$ cat config.mk
export PLATFORM = asap7
export DESIGN_NAME = hdmi_i2c_config_sequencer_flat
export DESIGN_NICKNAME = d
export VERILOG_FILES = /design/src/rtl/hdmi_i2c_config_sequencer_if.sv /design/src/rtl/hdmi_i2c_config_sequencer.sv /design/src/flat_wrapper.sv
export SDC_FILE = /design/constraint.sdc
export NUM_CORES = 1
export LEC_CHECK = 0
export ABC_AREA = 0
export BUFFER_PORTS_ARGS = -buffer_cell BUFx4_ASAP7_75t_R
export CAP_MARGIN = 5
export CORE_AREA = 2 2 13.3 13.5
export CORNER = TC
export CTS_BUF_LIST = BUFx8_ASAP7_75t_R BUFx16f_ASAP7_75t_R
export DETAILED_ROUTE_END_ITERATION = 8
export DIE_AREA = 0 0 15.3 15.5
export MAX_ROUTING_LAYER = M5
export PLACE_DENSITY = 0.64
export REMOVE_ABC_BUFFERS = 1
export SYNTH_ARGS = -nofsm -noshare
export SYNTH_HDL_FRONTEND = slang
export SYNTH_SLANG_ARGS = --single-unit
$ cat constraint.sdc
# times in ps, capacitances in fF
create_clock -name refClock -period 830 [get_ports refClock]
set_input_delay 41.5 -clock refClock [delete_from_list [all_inputs] [get_ports refClock]]
set_output_delay 41.5 -clock refClock [all_outputs]
set_load 5 [all_outputs]
$ cat src/rtl/hdmi_i2c_config_sequencer_if.sv
// Command/handshake bundle between the HDMI config sequencer and the I2C engine.
// The sequencer is the master; the I2C engine is the slave.
interface hdmi_i2c_config_sequencer_if;
   logic [23:0] dataOut;
   logic        i2cGo;
   logic        i2cComplete;

   modport master (
      output dataOut,
      output i2cGo,
      input  i2cComplete
   );

   modport slave (
      input  dataOut,
      input  i2cGo,
      output i2cComplete
   );
endinterface

$ cat src/rtl/hdmi_i2c_config_sequencer.sv
// Walks a register table and issues one 24-bit I2C write per entry to bring up
// the HDMI transmitter, with timeout/retry and hot-plug triggered reprogramming.
module hdmi_i2c_config_sequencer #(
   parameter logic [7:0] SLAVE_ADDR     = 8'h72,
   parameter int         NUM_WRITES     = 32,
   parameter int         INDEX_WIDTH    = 6,
   parameter int         STARTUP_CYCLES = 10_000_000,
   parameter int         GAP_CYCLES     = 500,
   parameter int         TIMEOUT_CYCLES = 50_000,
   parameter int         MAX_RETRIES    = 3
) (
   input  logic                       refClock,
   input  logic                       reset_n,
   input  logic                       hpd,
   output logic [INDEX_WIDTH-1:0]     tableIndex,
   input  logic [15:0]                tableData,
   hdmi_i2c_config_sequencer_if.master i2c,
   output logic                       configDone,
   output logic                       configError
);

   localparam int RW = $clog2(MAX_RETRIES + 1);

   localparam logic [23:0] STARTUP_LAST = 24'(STARTUP_CYCLES - 1);
   localparam logic [23:0] GAP_LAST     = 24'(GAP_CYCLES - 1);
   localparam logic [23:0] TIMEOUT_LAST = 24'(TIMEOUT_CYCLES - 1);

   localparam logic [INDEX_WIDTH-1:0] INDEX_LAST = INDEX_WIDTH'(NUM_WRITES - 1);
   localparam logic [RW-1:0]          RETRY_LAST = RW'(MAX_RETRIES - 1);

   typedef enum logic [3:0] {
      S_STARTUP,
      S_LOAD,
      S_GO,
      S_WAIT_BUSY,
      S_WAIT_DONE,
      S_RETRY,
      S_GAP,
      S_DONE,
      S_ERROR
   } state_t;

   state_t         state;
   logic [23:0]    cnt;
   logic [RW-1:0]  retries;
   logic           success;
   logic           hpd_meta;
   logic           hpd_sync;
   logic           hpd_prev;
   logic           hpdPending;

   always_ff @(posedge refClock) begin
      if (!reset_n) begin
         state       <= S_STARTUP;
         cnt         <= '0;
         retries     <= '0;
         success     <= 1'b0;
         hpd_meta    <= 1'b0;
         hpd_sync    <= 1'b0;
         hpd_prev    <= 1'b0;
         hpdPending  <= 1'b0;
         tableIndex  <= '0;
         i2c.dataOut <= '0;
         i2c.i2cGo   <= 1'b0;
         configDone  <= 1'b0;
         configError <= 1'b0;
      end else begin
         hpd_meta <= hpd;
         hpd_sync <= hpd_meta;
         hpd_prev <= hpd_sync;

         unique case (state)
            S_STARTUP: begin
               tableIndex <= '0;
               retries    <= '0;
               if (cnt == STARTUP_LAST) begin
                  cnt   <= '0;
                  state <= S_LOAD;
               end else begin
                  cnt <= cnt + 24'd1;
               end
            end

            S_LOAD: begin
               i2c.dataOut <= {SLAVE_ADDR, tableData};
               state       <= S_GO;
            end

            S_GO: begin
               i2c.i2cGo <= 1'b1;
               cnt       <= '0;
               state     <= S_WAIT_BUSY;
            end

            // Go stays high until the engine, on its slower clock, reports busy.
            S_WAIT_BUSY: begin
               if (!i2c.i2cComplete) begin
                  i2c.i2cGo <= 1'b0;
                  cnt       <= '0;
                  state     <= S_WAIT_DONE;
               end else if (cnt == TIMEOUT_LAST) begin
                  state <= S_RETRY;
               end else begin
                  cnt <= cnt + 24'd1;
               end
            end

            S_WAIT_DONE: begin
               if (i2c.i2cComplete) begin
                  success <= 1'b1;
                  cnt     <= '0;
                  state   <= S_GAP;
               end else if (cnt == TIMEOUT_LAST) begin
                  state <= S_RETRY;
               end else begin
                  cnt <= cnt + 24'd1;
               end
            end

            S_RETRY: begin
               i2c.i2cGo <= 1'b0;
               retries   <= retries + RW'(1);
               cnt       <= '0;
               if (retries == RETRY_LAST) begin
                  configError <= 1'b1;
                  state       <= S_ERROR;
               end else begin
                  success <= 1'b0;
                  state   <= S_GAP;
               end
            end

            // A pending hot-plug beats the normal advance and restarts at 0.
            S_GAP: begin
               if (cnt == GAP_LAST) begin
                  cnt <= '0;
                  if (hpdPending) begin
                     hpdPending <= 1'b0;
                     tableIndex <= '0;
                     retries    <= '0;
                     success    <= 1'b0;
                     state      <= S_LOAD;
                  end else if (!success) begin
                     state <= S_LOAD;
                  end else if (tableIndex == INDEX_LAST) begin
                     configDone <= 1'b1;
                     state      <= S_DONE;
                  end else begin
                     tableIndex <= tableIndex + INDEX_WIDTH'(1);
                     retries    <= '0;
                     state      <= S_LOAD;
                  end
               end else begin
                  cnt <= cnt + 24'd1;
               end
            end

            S_DONE: begin
               if (hpdPending) begin
                  hpdPending <= 1'b0;
                  configDone <= 1'b0;
                  tableIndex <= '0;
                  retries    <= '0;
                  success    <= 1'b0;
                  cnt        <= '0;
                  state      <= S_GAP;
               end
            end

            S_ERROR: begin
               i2c.i2cGo <= 1'b0;
               if (hpdPending) begin
                  hpdPending  <= 1'b0;
                  configError <= 1'b0;
                  tableIndex  <= '0;
                  retries     <= '0;
                  success     <= 1'b0;
                  cnt         <= '0;
                  state       <= S_GAP;
               end
            end

            default: state <= S_STARTUP;
         endcase

         // A fresh edge wins over a same-cycle clear so it is never lost.
         if (hpd_sync && !hpd_prev) hpdPending <= 1'b1;
      end
   end

endmodule

$ cat src/flat_wrapper.sv
// flat-port wrapper written by rule: the top's interface ports become plain ports
module hdmi_i2c_config_sequencer_flat 
#(
   parameter logic [7:0] SLAVE_ADDR     = 8'h72,
   parameter int         NUM_WRITES     = 32,
   parameter int         INDEX_WIDTH    = 6,
   parameter int         STARTUP_CYCLES = 10_000_000,
   parameter int         GAP_CYCLES     = 500,
   parameter int         TIMEOUT_CYCLES = 50_000,
   parameter int         MAX_RETRIES    = 3
)
  (refClock, reset_n, hpd, tableIndex, tableData, configDone, configError, i2c_dataOut, i2c_i2cGo, i2c_i2cComplete);
  hdmi_i2c_config_sequencer_if i2c_i ();
  input  logic refClock;
  input  logic reset_n;
  input  logic hpd;
  output logic [INDEX_WIDTH-1:0] tableIndex;
  input  logic [15:0] tableData;
  output logic configDone;
  output logic configError;
  output wire logic [$bits(i2c_i.dataOut)-1:0] i2c_dataOut;
  output wire logic [$bits(i2c_i.i2cGo)-1:0] i2c_i2cGo;
  input wire logic [$bits(i2c_i.i2cComplete)-1:0] i2c_i2cComplete;
  assign i2c_dataOut = i2c_i.dataOut;
  assign i2c_i2cGo = i2c_i.i2cGo;
  assign i2c_i.i2cComplete = i2c_i2cComplete;
  hdmi_i2c_config_sequencer #(.SLAVE_ADDR(SLAVE_ADDR), .NUM_WRITES(NUM_WRITES), .INDEX_WIDTH(INDEX_WIDTH), .STARTUP_CYCLES(STARTUP_CYCLES), .GAP_CYCLES(GAP_CYCLES), .TIMEOUT_CYCLES(TIMEOUT_CYCLES), .MAX_RETRIES(MAX_RETRIES)) u_core (.refClock(refClock), .reset_n(reset_n), .hpd(hpd), .tableIndex(tableIndex), .tableData(tableData), .i2c(i2c_i), .configDone(configDone), .configError(configError));
endmodule
# Word level (Yosys, flattened, before mapping)
# Index checks and enable logic that the tools add are counted.
# word_totals
reg_bits	61
word_cells	115
output_inout_bits	33
input_bits	20
# classes
muxes	48
eq_ne	28
addsub	3
n_reduce_logical	23
# op_table
operator	n
24-bit two-way mux	6
24-bit case mux with 6 select lines	1
4-bit two-way mux	9
4-bit case mux with 8 select lines	1
6-bit two-way mux	5
24-bit by 1-bit adder with 24-bit output, second input constant	1
24-bit by 16-bit == test with 1-bit output, second input constant	1
24-bit == test, second input constant	1
24-bit by 9-bit == test with 1-bit output, second input constant	1
6-bit case mux with 3 select lines	1
4-bit by 3-bit == test with 1-bit output, second input constant	4
2-bit by 1-bit inequality test with 1-bit output, second input constant	8
1-bit two-way mux	13
2-bit two-way mux	5
5-bit AND reduction	2
3-bit nonzero test	3
4-bit by 2-bit == test with 1-bit output, second input constant	2
2-bit inequality test, second input constant	4
2-bit case mux with 4 select lines	1
4-bit nonzero test	2
6-bit by 1-bit adder with 6-bit output, second input constant	1
6-bit by 5-bit == test with 1-bit output, second input constant	1
3-bit by 1-bit inequality test with 1-bit output, second input constant	2
1-bit case mux with 2 select lines	3
18 further kinds	24

# Longest topological paths before layout
# depth
depth_word	6
depth_mapped	9

# Least setup slack after synthesis
# No wires, ideal clock.
# synth_timing
path_kind	register -> register
from	register u_core.cnt[0]
to	register u_core.cnt[21]
setup_slack_ps	469.1
setup_time_ps	16.7
synth_period_minus_slack_ps	360.9
path_stages_with_launch	9
required_time_ps	813.3
arrival_time_ps	344.2
cell_sequence	DFFHQNx1 OR4x1 BUFx3 OR4x1 OR3x1 BUFx3 OR5x1 XOR2x2 AND2x2
# synth_via
elab_chain_len	4
elab_cells_between_ends	10
classes_between	add/sub (1); eq/ne (3); mux (6)
# synth_rtl
item	line_no	rtl
start, declared	hdmi_i2c_config_sequencer.sv:44	logic [23:0] cnt;
start signal, assigned	hdmi_i2c_config_sequencer.sv:80	cnt <= cnt + 24'd1;
start signal, assigned	hdmi_i2c_config_sequencer.sv:104	cnt <= cnt + 24'd1;
start signal, assigned	hdmi_i2c_config_sequencer.sv:116	cnt <= cnt + 24'd1;
24-bit by 1-bit adder with 24-bit output / 24-bit by 16-bit == test with 1-bit output (equally long branches)	--	
24-bit two-way mux	hdmi_i2c_config_sequencer.sv:101, hdmi_i2c_config_sequencer.sv:113	
24-bit two-way mux (on tied branches)	hdmi_i2c_config_sequencer.sv:109, hdmi_i2c_config_sequencer.sv:97	
24-bit case mux with 6 select lines *	hdmi_i2c_config_sequencer.sv:72	unique case (state)
# Every way passes the cells marked *; elsewhere a longest branch is shown, timed or not.
# A chain may end at the register's enable or synchronous reset.

# Worst setup path in the final report
# layout_timing
from	register u_core.state[2]
to	register u_core.cnt[22]
# layout_via
elab_chain_len	4
elab_cells_between_ends	14
classes_between	eq/ne (8); mux (1); reduce/logical (5)
# layout_rtl
item	line_no	rtl
start, declared	hdmi_i2c_config_sequencer.sv:43	state_t state;
start signal, assigned	hdmi_i2c_config_sequencer.sv:54	state <= S_STARTUP;
start signal, assigned	hdmi_i2c_config_sequencer.sv:78	state <= S_LOAD;
start signal, assigned	hdmi_i2c_config_sequencer.sv:86	state <= S_GO;
4-bit by 3-bit == test with 1-bit output, or another cell as far along	hdmi_i2c_config_sequencer.sv:72	
2-bit OR reduction (no line)	--	
6-bit nonzero test (no line) / 2-bit by 1-bit inequality test with 1-bit output (equally long branches)	--	
2-bit AND reduction (no line)	--	
# Several ways; a longest one is shown, not always the timed one.

==> impl_metrics.py <==
metrics = {
    "sta": {
        "worst_pin_slew_ps": 222,
        "hold_viol_final": 0,
        "period_needed_ps": 450,
        "fin_skew_ps": 2.86,
        "rsz0062_at_grt": "false",
        "finalCritPeriodShare": 0.543,
        "finalMaxSlewViolations": 0,
        "setup_tns_ps": 0,
        "setup_violations": 0,
        "max_slew_margin": 0.305,
        "clock.fmax_mhz": 2220,
    },
    "die": {
        "start_util": 0.389,
        "die_y_um": 15.5,
        "die_w_um": 15.3,
        "dieArea_um2": 237,
        "fp-row-count": 42,
        "core_um2": 127,
        "num_io_pins": 53,
    },
    "setup_path": {
        "crit_path_cell_trace": "INVx1 > AO221x1 > AO221x1 > OA21x2 > AND3x2",
        "critPathLaunchType": "flop",
        "cp-startpoint": "u_core.state[2]",
        "critPathMaxFanout": 25,
        "required_ps": 871,
        "critPathMostFrequentCell": "AO221x1",
        "endpoint_kind": "flop",
        "reg2reg_from": "u_core.state[2]",
        "slowest_delay_ps": 125,
        "worstSetupPathType": "flop to flop",
        "cp_slowest_cell": "AO221x1",
        "worstPathArrival_ps": 491,
    },
    "synthesis": {
        "synthAdderAreaFrac": 0,
        "yosysSeqAreaShare": 0.359,
        "synth_warnings": 1,
        "yosys.area_share.simple": 0.291,
        "synth_xor_area_frac": 0.0356,
        "syn_area_per_cell_um2": 0.127,
        "syn-cell-area_um2": 49.6,
        "synthDistinctLibCells": 35,
        "synth_comb_area_leader": "simple AND/OR/NAND/NOR gates",
        "ys_ff_latch": 61,
        "synthCells": 392,
        "synth_compound_area_frac": 0.229,
    },
    "route": {
        "totalWireLength_um": 992,
        "routed-via-count": 3566,
        "wl_per_cell_um": 1.93,
        "ant_nets": 0,
        "drc": 0,
        "drt_iter0_markers": 125,
        "vias_per_cell": 6.92,
        "drt_first_pass_iters": 4,
    },
    "finish": {
        "final_cell_mix": "61 x DFFHQNx1, 48 x BUFx4, 46 x INVx1",
        "fin_nets": 446,
        "layout_commonest_cell": "DFFHQNx1",
        "antenna_cells": 0,
        "fin_util": 0.447,
        "drive_above_1_share": 0.371,
        "syn_to_final_growth_pct": 14.9,
        "fillers": 635,
    },
    "placement": {
        "dp_hpwl_um": 732,
        "port_buffers": 48,
        "place.gp.congestion": 0.643,
    },
    "grt": {
        "grt_pass1_vias": 3354,
        "grt-ovfl-total": 0,
        "grt_pass1_wl_mm": 1.59,
        "grt_max_degree": 46,
        "groute.usage.overall": 0.0673,
    },
    "clock_network": {
        "cts_tree": "built",
        "htree_num_levels": 3,
        "cts_setup_buffers": 0,
        "cts-root-buf": "BUFx8",
        "cts_buffer_depth": 2,
        "cts_buffers": 9,
        "cts_sinks": 61,
        "clkSlewWorstSetupHoldPaths_ps": 14,
        "cts-resized-gates": 0,
        "hold_buffers": 0,
        "clk_latency_ps": 53,
    },
    "status": {
        "outcome": "finished clean",
    },
    "pwr": {
        "p_per_area_nw_per_um2": 5690,
        "p_leak_uw": 0.0563,
        "ir_worst_vdd_v": 0.00243,
    },
    "job": {
        "drv_cap": 0,
    },
    "worst_hold_path": {
        "hp-start": "hpd",
        "worstHoldPathType": "input port to flop",
    },
}
[worst paths after layout]
check	to	slack (ps)	depth (start not counted)
setup reg to reg	u_core.cnt[22]	380	5
setup / recovery	u_core.cnt[22]	380	5
hold reg to reg	u_core.hpd_sync	50	1
hold / removal	u_core.hpd_meta	16	2
[sequential cells by signal, summed over array words and instances, names as in the netlist]
signal / flops
u_core.hpd_prev: 1
u_core.configDone: 1
u_core.hpd_sync: 1
u_core.cnt: 24
u_core.hpdPending: 1
u_core.state: 4
u_core.configError: 1
u_core.i2c.dataOut: 17
u_core.hpd_meta: 1
u_core.i2c.i2cGo: 1
u_core.retries: 2
u_core.tableIndex: 6
u_core.success: 1
[synth_stat cells]
| cell | instances | share of area |
|---|---|---|
| DFFHQNx1 | 61 | 0.36 |
| INVx1 | 43 | 0.038 |
| NAND2x1 | 34 | 0.060 |
| OA211x2 | 27 | 0.063 |
| BUFx2 | 24 | 0.035 |
| OR4x1 | 20 | 0.041 |
| AND3x1 | 19 | 0.034 |
| AND2x2 | 18 | 0.032 |
| OA21x2 | 18 | 0.037 |
| AO21x1 | 14 | 0.025 |
| OR3x1 | 13 | 0.023 |
| AOI21x1 | 10 | 0.024 |
| AND2x4 | 9 | 0.026 |
| NOR2x1 | 9 | 0.016 |
| OAI21x1 | 9 | 0.021 |
| OR2x2 | 9 | 0.016 |
| AND4x1 | 8 | 0.016 |
| AO32x1 | 7 | 0.016 |
| XOR2x2 | 7 | 0.023 |
| OR5x1 | 5 | 0.012 |
| XNOR2x2 | 4 | 0.013 |
| AND5x1 | 3 | 0.0071 |
| AO221x1 | 3 | 0.0088 |
| AOI211x1 | 3 | 0.011 |
| BUFx3 | 3 | 0.0053 |
| BUFx6f | 2 | 0.0059 |
| NOR3x1 | 2 | 0.0065 |
| AND3x2 | 1 | 0.0021 |
| AO211x2 | 1 | 0.0047 |
| AO21x2 | 1 | 0.0021 |
| AO222x2 | 1 | 0.0035 |
| AO31x2 | 1 | 0.0047 |
| AOI221x1 | 1 | 0.0041 |
| OA31x2 | 1 | 0.0044 |
| TIELOx1 | 1 | 0.00088 |
[cells by family after synthesis]
group | count (synthesis)
other | 1
AND/OR/NAND/NOR | 150
AO/OA/AOI/OAI | 97
buffers and inverters | 72
flip-flops | 61
XOR/XNOR | 11
[layer usage]
| metal | GRT usage | vias up | wire length [um] |
|---|---|---|---|
| M5 | 0.0193 | 0 | 33 |
| M1 | - | 1440 | - |
| M4 | 0.0324 | 42 | 122 |
| M3 | 0.0965 | 196 | 466 |
| M2 | 0.106 | 1888 | 370 |
| M6 | - | 0 | 0 |
| M7 | - | - | 0 |
[critical path, delay by kind of cell, from the launching register on]
family	cells	cell delay, ps
compound gates	3	230
flops	1	94
buf+inv	1	66
simple gates	1	41
[final cells by class]
cell class | instances | area, um2 | area share
multi-input cells | 258 | 27.6 | 0.484
tie cells | 4 | 0.175 | 0.00307
clock buffers | 10 | 1.75 | 0.0307
repair buffers | 49 | 4.99 | 0.0875
well taps | 84 | 2.45 | 0.0430
inverters | 43 | 1.88 | 0.0330
flip-flops and latches | 61 | 17.8 | 0.312
clock inverters | 6 | 0.379 | 0.00665
[through the flow]
step | cells | worst slack [ps] | hold slack (ps) | cell area (um2) | power [uW]
after CTS | 515 | 384 | 14.4 | 57.0 | 327
after floorplan | 366 | 424 | 42.0 | 47.4 | 218
after global routing | 515 | 365 | 13.2 | 57.0 | 336
final | 515 | 380 | 15.9 | 57.0 | 325
after detailed placement | 499 | 379 | 50.7 | 54.9 | 251
after global placement | 499 | 386 | 49.3 | 54.9 | 251
[power by group]
group,internal [uW],switching (uW)
clock network,43.0,33.7
logic,56.1,64.3
registers,113,14.4
total,212,112
(Power assumes the default switching activity.)
